<file path="src/rtl/vc_queue_pkg.sv">
// Shared queue-mode constants and the pointer-wrap helper used by the
// single- and multi-channel val/rdy queues.
package vc_queue_pkg;

    localparam int VC_QUEUE_NORMAL = 0;
    localparam int VC_QUEUE_PIPE   = 1;
    localparam int VC_QUEUE_BYPASS = 2;

    // Pointers wrap at an arbitrary depth, not just powers of two.
    function automatic int ptr_inc(input int ptr, input int num_msgs);
        return (ptr >= num_msgs - 1) ? 0 : ptr + 1;
    endfunction

endpackage

</file>
<file path="src/rtl/vc_mc_queue_chan_ctrl.sv">
// One channel's pointers, full bit and free count.
// With VC_MC_QUEUE_HWM_EN defined, also tracks a high-water-mark occupancy.
module vc_mc_queue_chan_ctrl
    import vc_queue_pkg::*;
#(
    parameter  int p_num_msgs   = 4,
    localparam int c_addr_nbits = $clog2(p_num_msgs),
    localparam int c_cnt_nbits  = c_addr_nbits + 1
) (
    input  logic                    clk,
    input  logic                    reset,
    input  logic                    do_enq,
    input  logic                    do_deq,
    input  logic                    do_bypass,
    input  logic                    flush,
    output logic [c_addr_nbits-1:0] enq_ptr,
    output logic [c_addr_nbits-1:0] deq_ptr,
    output logic                    full,
    output logic                    empty,
`ifdef VC_MC_QUEUE_HWM_EN
    output logic [c_cnt_nbits-1:0]  hwm,
`endif
    output logic [c_cnt_nbits-1:0]  num_free
);

    logic [c_addr_nbits-1:0] r_enq_ptr, r_deq_ptr, w_enq_ptr_next, w_deq_ptr_next;
    logic [c_addr_nbits-1:0] w_enq_ptr_inc, w_deq_ptr_inc;
    logic                    r_full, w_full_next, w_enq, w_deq;

    function automatic logic [c_cnt_nbits-1:0] occupancy(
        input logic [c_addr_nbits-1:0] ep,
        input logic [c_addr_nbits-1:0] dp,
        input logic                    f
    );
        int diff;
        diff = int'(ep) - int'(dp);
        if (diff < 0) diff = diff + p_num_msgs;
        return f ? c_cnt_nbits'(p_num_msgs) : c_cnt_nbits'(diff);
    endfunction

    assign w_enq_ptr_inc = c_addr_nbits'(ptr_inc(int'(r_enq_ptr), p_num_msgs));
    assign w_deq_ptr_inc = c_addr_nbits'(ptr_inc(int'(r_deq_ptr), p_num_msgs));
    // A bypass transfer never touches storage, so it moves no pointer.
    assign w_enq = do_enq && !do_bypass;
    assign w_deq = do_deq && !do_bypass;

    always_comb begin
        w_enq_ptr_next = r_enq_ptr;
        w_deq_ptr_next = r_deq_ptr;
        w_full_next    = r_full;
        if (flush) begin
            w_enq_ptr_next = '0;
            w_deq_ptr_next = '0;
            w_full_next    = 1'b0;
        end else begin
            if (w_enq) w_enq_ptr_next = w_enq_ptr_inc;
            if (w_deq) w_deq_ptr_next = w_deq_ptr_inc;
            if (w_enq && !w_deq && (w_enq_ptr_inc == r_deq_ptr))
                w_full_next = 1'b1;
            else if (w_deq && !w_enq)
                w_full_next = 1'b0;
        end
    end

    always_ff @(posedge clk) begin
        if (reset) begin
            r_enq_ptr <= '0;
            r_deq_ptr <= '0;
            r_full    <= 1'b0;
        end else begin
            r_enq_ptr <= w_enq_ptr_next;
            r_deq_ptr <= w_deq_ptr_next;
            r_full    <= w_full_next;
        end
    end

    assign enq_ptr  = r_enq_ptr;
    assign deq_ptr  = r_deq_ptr;
    assign full     = r_full;
    assign empty    = !r_full && (r_enq_ptr == r_deq_ptr);
    assign num_free = c_cnt_nbits'(p_num_msgs) - occupancy(r_enq_ptr, r_deq_ptr, r_full);

`ifdef VC_MC_QUEUE_HWM_EN
    logic [c_cnt_nbits-1:0] r_hwm, w_occ_next;
    assign w_occ_next = occupancy(w_enq_ptr_next, w_deq_ptr_next, w_full_next);

    always_ff @(posedge clk) begin
        if (reset)                   r_hwm <= '0;
        else if (w_occ_next > r_hwm) r_hwm <= w_occ_next;
    end

    assign hwm = r_hwm;
`endif

endmodule

</file>
<file path="src/rtl/vc_mc_queue.sv">
// Multi-channel val/rdy queue: p_num_chans FIFOs statically partitioned in one 1r1w array.
// Define VC_MC_QUEUE_HWM_EN to add the per-channel high-water-mark output hwm.
module vc_mc_queue
    import vc_queue_pkg::*;
#(
    parameter  int p_type       = VC_QUEUE_NORMAL,
    parameter  int p_msg_nbits  = 32,
    parameter  int p_num_msgs   = 4,
    parameter  int p_num_chans  = 2,
    localparam int c_addr_nbits = $clog2(p_num_msgs),
    localparam int c_chan_nbits = $clog2(p_num_chans)
) (
    input  logic                                    clk,
    input  logic                                    reset,
    input  logic                                    enq_val,
    output logic                                    enq_rdy,
    input  logic [c_chan_nbits-1:0]                 enq_chan,
    input  logic [p_msg_nbits-1:0]                  enq_msg,
    output logic                                    deq_val,
    input  logic                                    deq_rdy,
    input  logic [c_chan_nbits-1:0]                 deq_chan,
    output logic [p_msg_nbits-1:0]                  deq_msg,
    input  logic                                    flush,
    input  logic [c_chan_nbits-1:0]                 flush_chan,
`ifdef VC_MC_QUEUE_HWM_EN
    output logic [p_num_chans*(c_addr_nbits+1)-1:0] hwm,
`endif
    output logic [p_num_chans*(c_addr_nbits+1)-1:0] num_free_entries
);

    localparam int c_cnt_nbits = c_addr_nbits + 1;
    localparam int c_slots     = 1 << c_chan_nbits;
    localparam int c_mem_depth = p_num_chans * p_num_msgs;
    localparam int c_mem_nbits = $clog2(c_mem_depth);
    localparam bit c_pipe      = (p_type & VC_QUEUE_PIPE) != 0;
    localparam bit c_bypass    = (p_type & VC_QUEUE_BYPASS) != 0;

    logic [p_msg_nbits-1:0]  r_mem [c_mem_depth];
    logic [c_addr_nbits-1:0] w_enq_ptr [c_slots];
    logic [c_addr_nbits-1:0] w_deq_ptr [c_slots];
    logic                    w_full    [c_slots];
    logic                    w_empty   [c_slots];
    logic w_enq_chan_ok, w_deq_chan_ok, w_enq_flush_hit, w_deq_flush_hit, w_same_chan;
    logic w_bypass_val, w_do_enq, w_do_deq, w_do_bypass;
    logic [c_mem_nbits-1:0]  w_enq_addr, w_deq_addr;

    // Index space is padded to a power of two; unused slots look full and empty.
    genvar gi;
    generate
        for (gi = 0; gi < c_slots; gi++) begin : g_chan
            if (gi < p_num_chans) begin : g_live
                vc_mc_queue_chan_ctrl #(.p_num_msgs(p_num_msgs)) u_ctrl (
                    .clk       (clk),
                    .reset     (reset),
                    .do_enq    (w_do_enq    && (enq_chan   == c_chan_nbits'(gi))),
                    .do_deq    (w_do_deq    && (deq_chan   == c_chan_nbits'(gi))),
                    .do_bypass (w_do_bypass && (deq_chan   == c_chan_nbits'(gi))),
                    .flush     (flush       && (flush_chan == c_chan_nbits'(gi))),
                    .enq_ptr   (w_enq_ptr[gi]),
                    .deq_ptr   (w_deq_ptr[gi]),
                    .full      (w_full[gi]),
                    .empty     (w_empty[gi]),
`ifdef VC_MC_QUEUE_HWM_EN
                    .hwm       (hwm[gi*c_cnt_nbits +: c_cnt_nbits]),
`endif
                    .num_free  (num_free_entries[gi*c_cnt_nbits +: c_cnt_nbits])
                );
            end else begin : g_pad
                assign w_enq_ptr[gi] = '0;
                assign w_deq_ptr[gi] = '0;
                assign w_full[gi]    = 1'b1;
                assign w_empty[gi]   = 1'b1;
            end
        end
    endgenerate

    assign w_enq_chan_ok   = int'(enq_chan) < p_num_chans;
    assign w_deq_chan_ok   = int'(deq_chan) < p_num_chans;
    assign w_enq_flush_hit = flush && (flush_chan == enq_chan);
    assign w_deq_flush_hit = flush && (flush_chan == deq_chan);
    assign w_same_chan     = enq_chan == deq_chan;

    // rdy depends on deq_rdy and val on enq_val, never on each other: no comb loop.
    assign enq_rdy = w_enq_chan_ok && !w_enq_flush_hit &&
                     (!w_full[enq_chan] || (c_pipe && deq_rdy && w_same_chan));
    assign w_bypass_val = c_bypass && w_empty[deq_chan] && enq_val && w_same_chan;
    assign deq_val = w_deq_chan_ok && !w_deq_flush_hit &&
                     (!w_empty[deq_chan] || w_bypass_val);

    assign w_do_enq    = enq_val && enq_rdy;
    assign w_do_deq    = deq_val && deq_rdy;
    assign w_do_bypass = w_do_deq && w_empty[deq_chan];

    assign w_enq_addr = c_mem_nbits'(int'(enq_chan) * p_num_msgs + int'(w_enq_ptr[enq_chan]));
    assign w_deq_addr = c_mem_nbits'(int'(deq_chan) * p_num_msgs + int'(w_deq_ptr[deq_chan]));

    always_ff @(posedge clk) begin
        if (w_do_enq && !w_do_bypass) r_mem[w_enq_addr] <= enq_msg;
    end

    assign deq_msg = (c_bypass && w_empty[deq_chan]) ? enq_msg : r_mem[w_deq_addr];

    a_strobes_known: assert property (@(posedge clk) disable iff (reset)
        !$isunknown({enq_val, deq_rdy, flush}));
    a_enq_chan_range: assert property (@(posedge clk) disable iff (reset)
        enq_val |-> (int'(enq_chan) < p_num_chans));
    a_deq_chan_range: assert property (@(posedge clk) disable iff (reset)
        deq_rdy |-> (int'(deq_chan) < p_num_chans));
    a_flush_chan_range: assert property (@(posedge clk) disable iff (reset)
        flush |-> (int'(flush_chan) < p_num_chans));

endmodule

</file>
<file path="config.mk">
export PLATFORM = ihp-sg13g2
export DESIGN_NAME = vc_mc_queue
export DESIGN_NICKNAME = d
export VERILOG_FILES = /design/src/rtl/vc_queue_pkg.sv /design/src/rtl/vc_mc_queue_chan_ctrl.sv /design/src/rtl/vc_mc_queue.sv
export SDC_FILE = /design/constraint.sdc
export NUM_CORES = 1
export LEC_CHECK = 0
export BUFFER_PORTS_ARGS = -buffer_cell sg13g2_buf_4
export CORE_AREA = 18 18 301 304
export CTS_BUF_LIST = sg13g2_buf_16
export DETAILED_ROUTE_END_ITERATION = 10
export DIE_AREA = 0 0 319 322
export SLEW_MARGIN = 20
export SYNTH_ARGS = -nofsm -noshare
export SYNTH_HDL_FRONTEND = slang
export SYNTH_SLANG_ARGS = --single-unit
</file>
<file path="constraint.sdc">
create_clock -name clk -period 1.3 [get_ports clk]
set_clock_uncertainty 0.15 [all_clocks]
set_input_delay 0.065 -clock clk [delete_from_list [all_inputs] [get_ports clk]]
set_output_delay 0.065 -clock clk [all_outputs]
set_load 0.01 [all_outputs]
</file>
==> flow_summary.yaml, run 1 <==
outcome:
  status: "complete, but fails checks"
  violations: "setup timing"
critical_path:
  crit_chain: "buf_1 -> a21oi_2 -> buf_8 -> buf_1 -> a221oi_1 -> o21ai_1 -> buf_2 -> buf_8"
  slowest_stage: "dfrbpq_2"
  crit_fanout: 7
  startpoint_type: "flop"
  crit_start: "g_chan[1].g_live.u_ctrl.deq_ptr[0]$_SDFFE_PP0P_"
  r2r_slack_ns: 0
  cpPeakStageDelay_ns: 0.24
  crit_path_end_kind: "output pin"
  reg2reg_depth: 8
  r2r_start: "g_chan[0].g_live.u_ctrl.deq_ptr[1]$_SDFFE_PP0P_"
  required_ns: 1.09
  r2r-end: "g_chan[0].g_live.u_ctrl.deq_ptr[0]$_SDFFE_PP0P_"
  worstPathArrival_ns: 1.38
  critPathKind: "flop to output pin"
clocking:
  cts_inserted_buffers: 43
  cts.clk_slew.worst_paths_ns: 0.03
  cts-root-buf: "buf_16"
  clk-insertion-delay-late_ns: 0.27
  htreeDepth: 3
  clk_path_buf_depth: 3
  cts_sinks: 266
  cts_tree: "built"
global_routing:
  grt.total_usage_pct: 5.93
  grt_overflow_total: 0
  grt_max_degree: 9
  antenna_found_initial: 0
  grt_pass1_wl_mm: 70.6
  grt_pass1_vias: 9736
hold_path:
  hold_path_end: "g_chan[0].g_live.u_ctrl.enq_ptr[1]$_SDFFE_PP0P_"
  min_path_cells: 6
  hold_start: "enq_chan"
  hold_path_class: "primary input to flop"
floorplan:
  dieArea_mm2: 0.103
  taps: 0
  core-area_mm2: 0.0802
  die_height_um: 322
  start_util_pct: 29.6
  rows: 75
  die_w_um: 319
  io_pins: 80
yosys:
  yosys.area.top_type_share_pct: 54.9
  synthMostInstantiatedCell: "dfrbpq_1"
  synth_area_mm2: 0.0237
  syn_inst: 1039
  ys_top_cells_by_area: "dfrbpq_1 (55%), mux2_1 (20%), mux4_1 (5.1%)"
  yosys.area.top_type: "dfrbpq_1"
  synth_area_per_cell_um2: 22.8
  yosysWarnings: 1
  yosysUniqueCellTypes: 30
  seq_area_frac_synth_pct: 54.9
  dominantRegCellSynth: "dfrbpq_1"
  synthTopCellsByCount: "dfrbpq_1 (266), mux2_1 (259), buf_1 (76), nand2b_1 (68), a21oi_1 (40)"
  synth-seq-cells: 266
cells_and_area:
  drive_gt1_share_pct: 19.7
  fillers: 4686
  diodes: 0
  seqCellArea_mm2: 0.0130
  multi_input_area_mm2: 0.00967
  area_growth_pct: 35.9
  fin_nets: 1589
  postLayoutCoreUtil_pct: 40.3
power:
  p_clk_share_pct: 34.8
  peakVddDrop_uv: 28600
  power_leakage_nw: 3280
  p_int_mw: 19.7
  p_sw_mw: 3.92
  p_sw_share_pct: 16.6
  finalPower_mw: 23.6
  seq_power_share_pct: 54.8
  powerDensity_mw_per_mm2: 731
  combPwrFrac_pct: 10.4
timing:
  setup_slack_ns: -0.296
  slew_viol_final: 0
  final_hold_viol_count: 0
  tightest_slew_ns: 0.195
  min_period_ns: 1.60
  drv_fanout: 0
  finalCritPeriodShare_pct: 123
  rsz0062_at_grt: "yes"
  relSlewSlack_pct: 92.2
  setup_viol: 38
  fmax_mhz: 627
placement:
  hpwl_mm: 34.5
  io_buffers: 79
  gp_congestion: 0.486
routing:
  drc_errors: 0
  drt_iter0_drc: 417
  wl_per_cell_um: 30.2
  drt_pre_antenna_iters: 4
  wl_metal3_mm: 21.9
  viasPerCell: 5.68
  ant_nets: 0
  totalWireLength_mm: 47.0
  metal2_length_mm: 24.7
  vias: 8833
  dr_wl_metal4_um: 310
run:
  cap_violations: 0
[power groups by stage]
stage / registers (mW) / clock network (mW) / logic (mW)
2_1_floorplan: 12.8 / 0 / 1.58
3_3_place_gp: 13.0 / 0 / 2.23
3_5_place_dp: 13.0 / 0 / 2.27
4_1_cts: 12.9 / 8.27 / 2.44
5_1_grt: 13.0 / 8.54 / 2.69
6_report: 12.9 / 8.21 / 2.46
[cell type report]
| cell class | count | area share, % |
|---|---|---|
| Multi-Input combinational cell | 656 | 30.0 |
| Tie cell | 266 | 5.98 |
| Clock buffer | 50 | 7.03 |
| Timing Repair Buffer | 313 | 16.5 |
| Inverter | 3 | 0.0675 |
| Sequential cell | 266 | 40.4 |
| Clock inverter | 1 | 0.0169 |
[metrics by stage]
stage          TNS (ns)  hold WS, ns  setup slack, ns  cell area (um2)  cells
2_1_floorplan         0       0.0591           0.0245            25700   1304
3_3_place_gp     -0.434        0.141          -0.0569            28100   1432
3_5_place_dp      -2.22        0.144           -0.207            28100   1433
4_1_cts           -9.00      0.00528           -0.305            31700   1533
5_1_grt          -13.10       0.0542           -0.414            32300   1555
6_report          -7.67       0.0764           -0.296            32300   1555
[state kept, by name, summed over array words and instances (netlist names)]
signal                        flops
g_chan.g_live.u_ctrl.deq_ptr      4
g_chan.g_live.u_ctrl.enq_ptr      4
g_chan.g_live.u_ctrl.full         2
r_mem                           256
[critical path: cells and delay by family, from the launching register on]
| family | cells | cell delay (ns) |
|---|---|---|
| AO/OA/AOI/OAI | 3 | 0.37 |
| buffers and inverters | 5 | 0.50 |
| flip-flops | 1 | 0.24 |
[how the worst max path moves through the flow]
stage,endpoint,cells after the start
2_1_floorplan,r_mem[0][10]$_DFFE_PP_,6
4_1_cts,deq_msg[16],8
6_report,deq_msg[31],8
3_5_place_dp,deq_msg[12],8
3_3_place_gp,deq_msg[30],7
5_1_grt,deq_msg[16],8
[cell usage in the layout (no fill, tap or decap), types with 4 or more instances in the layout]
cell and count:
buf_2 41, buf_1 52, tiehi 266, dfrbpq_1 260
nor2_1 10, buf_16 68, or3_1 37, a21oi_1 36
dlygate4sd3_1 35, o21ai_1 39, a21oi_2 4, xor2_1 4
nand3b_1 4, a221oi_1 33, nand2_1 33, mux4_1 32
mux2_1 259, nor2b_1 30, nand2b_1 68, dfrbpq_2 6
buf_8 84, buf_4 82, nor4_2 4, xnor2_1 4
nor2b_2 9, nand3_1 36
[per-layer routing]
layer / track usage, % / up-vias / part of all wire, %
Metal5: 0 / - / 0
Metal3: 10.3 / 69 / 47
Metal4: 0.0126 / 0 / 0.66
Metal2: 13.7 / 4032 / 53
Metal1: - / 4732 / -
[cell families (layout without fill, tap and decap cells)]
logic type / after synthesis / count (layout) / share of synthesized area (%)
compound gates: 112 / 112 / 5.04
xor+xnor: 8 / 8 / 0.489
buf+inv: 116 / 367 / 4.62
flops: 266 / 266 / 54.9
mux: 291 / 291 / 24.9
other cells: 1 / 266 / 0.0306
simple gates: 245 / 245 / 10.0
[timing repair]
| item | in CTS | in global routing |
|---|---|---|
| setup buffers | 17 | 24 |
| hold buffers | 36 | 0 |
| pin swaps | 47 | 35 |
| hold endpoints to repair | 266 | 0 |
| endpoints found under the setup margin | 48 | 216 |
| gates resized for setup | 86 | 54 |
(Power assumes the default switching activity.)
==> run 2, diff against run 1 <==
==> constraint.sdc (replaced) <==
create_clock -name clk -period 1.4 [get_ports clk]
set_clock_uncertainty 0.15 [all_clocks]
set_input_delay 0.07 -clock clk [delete_from_list [all_inputs] [get_ports clk]]
set_output_delay 0.07 -clock clk [all_outputs]
set_load 0.01 [all_outputs]
==> flow_summary.yaml, run 2 (synthesis gave the netlist of run 1 again) <==
floorplan:
  die_height_um: 322
  taps: 0
  start_util_pct: 29.6
  die_w_um: 319
  rows: 75
  core-area_mm2: 0.0802
  io_pins: 80
  dieArea_mm2: 0.103
placement:
  placed_area_mm2: 0.0274
  hpwl_mm: 34.0
  dp_cells: 1417
  gp_congestion: 0.488
  io_buffers: 79
  dp_worst_setup_slack_ns: -0.0792
cells_and_area:
  stdcell_area_mm2: 0.0321
  multi_input_area_mm2: 0.00972
  drive_gt1_share_pct: 19.9
  layout_common_cells: "tiehi (266), dfrbpq_1 (261), mux2_1 (259)"
  fin_nets: 1603
  fillers: 4678
  seqCellArea_mm2: 0.0130
  diodes: 0
  area_growth_pct: 35.3
  regMostFlops: "r_mem"
  final_common_cell: "tiehi"
  postLayoutCoreUtil_pct: 40.1
  fin_cells: 1568
  largest_register_ffs: 256
timing:
  relSlewSlack_pct: 89.5
  rsz0062_at_grt: "yes"
  min_period_ns: 1.62
  finalCritPeriodShare_pct: 116
  tightest_slew_ns: 0.263
  drv_fanout: 0
  fmax_mhz: 617
  fin_tns_setup_ns: -4.74
  final_hold_viol_count: 0
  slew_viol_final: 0
  setup_slack_ns: -0.220
  holdWs_ns: 0.0976
  setup_viol: 36
critical_path:
  crit_fanout: 4
  crit_path_end_kind: "flop"
  startpoint_type: "flop"
  worstPathArrival_ns: 1.60
  required_ns: 1.38
  critPathKind: "flop to flop"
clocking:
  htreeDepth: 3
  cts.clk_slew.worst_paths_ns: 0.03
  cts-root-buf: "buf_16"
  cts_inserted_buffers: 43
  clk_path_buf_depth: 3
  cts_sinks: 266
  cts_tree: "built"
  clk-insertion-delay-late_ns: 0.26
routing:
  totalWireLength_mm: 47.5
  drt_iter0_drc: 302
  vias: 8993
  ant_nets: 0
  drt_pre_antenna_iters: 4
  drc_errors: 0
  wl_per_cell_um: 30.3
  viasPerCell: 5.74
global_routing:
  grt_pass1_wl_mm: 71.5
  grt_overflow_total: 0
  grt.total_usage_pct: 5.98
  grt_max_degree: 9
  antenna_found_initial: 1
  grt_pass1_vias: 9876
power:
  power_leakage_nw: 3290
  finalPower_mw: 21.9
  peakVddDrop_uv: 9180
  powerDensity_mw_per_mm2: 683
outcome:
  violations: "setup timing"
  status: "complete, but fails checks"
run:
  cap_violations: 0
hold_path:
  hold_path_class: "primary input to flop"
run 2: worst max-delay path, stage by stage, from the launching register on:
cell      delay (ns)
dfrbpq_2        0.19
nor2b_2         0.12
buf_1           0.09
buf_1           0.07
buf_1           0.08
buf_1           0.08
buf_1           0.08
buf_1           0.08
buf_1           0.07
buf_1           0.07
buf_1           0.08
nand3_1         0.10
or3_1           0.17
a21oi_2         0.07
run 2: layout make-up:
| cell class | count | share of cell area [%] |
|---|---|---|
| Multi-Input combinational cell | 656 | 30.3 |
| Inverter | 3 | 0.0565 |
| Clock buffer | 50 | 7.06 |
| Tie cell | 266 | 6.01 |
| Sequential cell | 266 | 40.6 |
| Timing Repair Buffer | 327 | 16.0 |
run 2: what timing repair did:
item / 4_1_cts / 5_1_grt
setup buffers: 28 / 48
setup endpoints to repair: 39 / 108
pin swaps: 40 / 56
resized for setup: 95 / 84
hold buffers: 37 / 0
hold endpoints to repair: 266 / 0
run 2: where the power goes:
group          switching (mW)  total, mW  internal [mW]
registers               0.382       12.0           11.6
clock network            2.45       7.65           5.19
logic                   0.835       2.28           1.45
run 2: path summary, 6_finish.rpt:
check,startpoint,to,slack [ns],depth (start not counted)
worst min-delay path,flush,g_chan[1].g_live.u_ctrl.deq_ptr[1]$_SDFFE_PP0P_,0.1,5
worst max-delay path,g_chan[0].g_live.u_ctrl.deq_ptr[0]$_SDFFE_PP0P_,g_chan[0].g_live.u_ctrl.deq_ptr[1]$_SDFFE_PP0P_,-0.22,13
worst max register to register,g_chan[0].g_live.u_ctrl.deq_ptr[0]$_SDFFE_PP0P_,g_chan[0].g_live.u_ctrl.deq_ptr[1]$_SDFFE_PP0P_,-0.22,13
worst min register to register,r_mem[5][26]$_DFFE_PP_,r_mem[5][26]$_DFFE_PP_,0.16,1
run 2: routing by layer:
| layer | vias up | routed length, um | global-route usage, % |
|---|---|---|---|
| Metal5 | - | 0 | 0 |
| Metal4 | 0 | 725 | 0.00839 |
| Metal3 | 94 | 22500 | 10.4 |
| Metal2 | 4135 | 24300 | 13.9 |
| Metal1 | 4764 | - | - |
==> run 3, diff against run 2 <==
--- a/config.mk
+++ b/config.mk
@@ -10,6 +10,7 @@
 export CTS_BUF_LIST = sg13g2_buf_16
 export DETAILED_ROUTE_END_ITERATION = 10
 export DIE_AREA = 0 0 319 322
+export GPL_TIMING_DRIVEN = 0
 export SLEW_MARGIN = 20
 export SYNTH_ARGS = -nofsm -noshare
 export SYNTH_HDL_FRONTEND = slang
==> constraint.sdc (replaced) <==
create_clock -name clk -period 1.9 [get_ports clk]
set_clock_uncertainty 0.15 [all_clocks]
set_input_delay 0.095 -clock clk [delete_from_list [all_inputs] [get_ports clk]]
set_output_delay 0.095 -clock clk [all_outputs]
set_load 0.01 [all_outputs]
==> flow_summary.yaml, run 3 (synthesis gave the netlist of run 1 again) <==
routing:
  ant_nets: 0
  vias: 9018
  metal2_length_mm: 26.4
  dr_wl_metal4_mm: 1.26
  totalWireLength_mm: 52.5
  wl_metal3_mm: 24.8
  wl_per_cell_um: 34.5
  viasPerCell: 5.93
  drt_iter0_drc: 432
  drt_pre_antenna_iters: 4
  drc_errors: 0
timing:
  final_hold_viol_count: 0
  relSlewSlack_pct: 84.4
  slew_viol_final: 0
  holdWs_ns: 0.103
  drv_fanout: 0
  setup_slack_ns: 0.0814
  setup_viol: 0
  min_period_ns: 1.82
  fin_tns_setup_ns: 0
  fmax_mhz: 550
  finalCritPeriodShare_pct: 95.7
  rsz0062_at_grt: "no"
  tightest_slew_ns: 0.390
floorplan:
  io_pins: 80
  rows: 75
  dieArea_mm2: 0.103
  core-area_mm2: 0.0802
  taps: 0
  start_util_pct: 29.6
  die_w_um: 319
  die_height_um: 322
global_routing:
  antenna_found_initial: 0
  grt_pass1_wl_mm: 77.0
  grt_pass1_vias: 9745
  grt_max_degree: 9
  grt_overflow_total: 0
  grt.total_usage_pct: 6.63
cells_and_area:
  drive_gt1_share_pct: 13.4
  largest_register_ffs: 256
  diodes: 0
  fin_nets: 1555
  final_common_cell: "tiehi"
  regMostFlops: "r_mem"
  stdcell_area_mm2: 0.0304
  fin_cells: 1520
  postLayoutCoreUtil_pct: 37.9
  area_growth_pct: 28.1
  layout_common_cells: "tiehi (266), dfrbpq_1 (264), mux2_1 (259)"
power:
  p_sw_mw: 2.69
  p_sw_share_pct: 16.8
  combPwrFrac_pct: 9.9
  finalPower_mw: 16.0
  p_clk_share_pct: 35.1
  powerDensity_mw_per_mm2: 528
  p_int_mw: 13.3
  peakVddDrop_uv: 7160
  seq_power_share_pct: 55.0
  power_leakage_nw: 3340
placement:
  gp_congestion: 0.483
  placed_area_mm2: 0.0268
  io_buffers: 45
  dp_worst_setup_slack_ns: -0.264
  hpwl_mm: 39.5
  dp_cells: 1417
critical_path:
  crit_chain: "buf_8 -> buf_16 -> nand2b_1 -> o21ai_1 -> buf_4 -> buf_2 -> buf_8 -> a221oi_1 -> o21ai_1 -> buf_4"
  slowest_stage: "o21ai_1"
  crit_path_end_kind: "output pin"
  critPathKind: "flop to output pin"
  startpoint_type: "flop"
  required_ns: 1.65
  cp_top_family: "buffers and inverters"
  crit_fanout: 8
  crit_buf_inv: 6
  worstPathArrival_ns: 1.57
  cpPeakStageDelay_ns: 0.22
clocking:
  htreeDepth: 3
  cts_sinks: 266
  cts-root-buf: "buf_16"
  clk-insertion-delay-late_ns: 0.26
  cts_inserted_buffers: 43
  cts.clk_slew.worst_paths_ns: 0.03
  cts_tree: "built"
  clk_path_buf_depth: 3
outcome:
  status: "finished clean"
run:
  cap_violations: 0
hold_path:
  hold_path_class: "primary input to flop"
[run 3: cell count changes in the layout (fill, tap and decap cells not counted), sizes merged]
cell         before  now
dlygate4sd3      36   38
dlygate4sd2       1    0
buf             340  291
[run 3: cell type report]
| class | count | area, um2 |
|---|---|---|
| fill | 4822 | 49700 |
| multi-input combinational | 656 | 9610 |
| tie | 266 | 1930 |
| buffer | 111 | 1200 |
| timing repair buffer | 168 | 2360 |
| clock buffer | 50 | 2270 |
| inverter | 3 | 16.3 |
| sequential | 266 | 13000 |
[run 3: power by group through the flow]
| stage | Clock [mW] | Combinational [mW] | Sequential, mW |
|---|---|---|---|
| 3_5_place_dp | 0 | 1.52 | 8.88 |
| 6_report | 5.63 | 1.59 | 8.83 |
| 5_1_grt | 5.87 | 1.75 | 8.88 |
| 3_3_place_gp | 0 | 1.48 | 8.85 |
| 2_1_floorplan | 0 | 1.08 | 8.78 |
| 4_1_cts | 5.66 | 1.60 | 8.82 |
[run 3: timing repair]
action / CTS / global route
endpoints found under the hold margin: 262 / 0
setup endpoints to repair: 34 / 90
setup buffers: 6 / 11
hold buffers: 38 / 0
pin swaps: 7 / 9
gates resized for setup: 84 / 29
[run 3: metal layers]
layer   track usage (%)  vias up  share of wire (%)
Metal1                -     4657                  -
Metal5                0        -               0.10
Metal3             11.4      162                 47
Metal2             15.5     4197                 50
Metal4           0.0419        2                2.4
[run 3: worst reg2reg max path: stages, from the launching register on]
cell	delay, ns
dfrbpq_1	0.22
inv_1	0.08
and4_1	0.14
buf_2	0.10
and3_1	0.13
buf_2	0.12
buf_2	0.13
buf_1	0.27
mux2_1	0.23
[run 3: final timing paths]
check,startpoint,to,slack [ns],cells after the start
setup reg to reg,g_chan[1].g_live.u_ctrl.full$_SDFFE_PP0P_,r_mem[6][15]$_DFFE_PP_,0.20,8
setup / recovery,g_chan[0].g_live.u_ctrl.deq_ptr[0]$_SDFFE_PP0P_,deq_msg[1],0.08,10
hold / removal,flush,g_chan[1].g_live.u_ctrl.deq_ptr[1]$_SDFFE_PP0P_,0.10,4
hold reg to reg,r_mem[0][9]$_DFFE_PP_,r_mem[0][9]$_DFFE_PP_,0.16,1
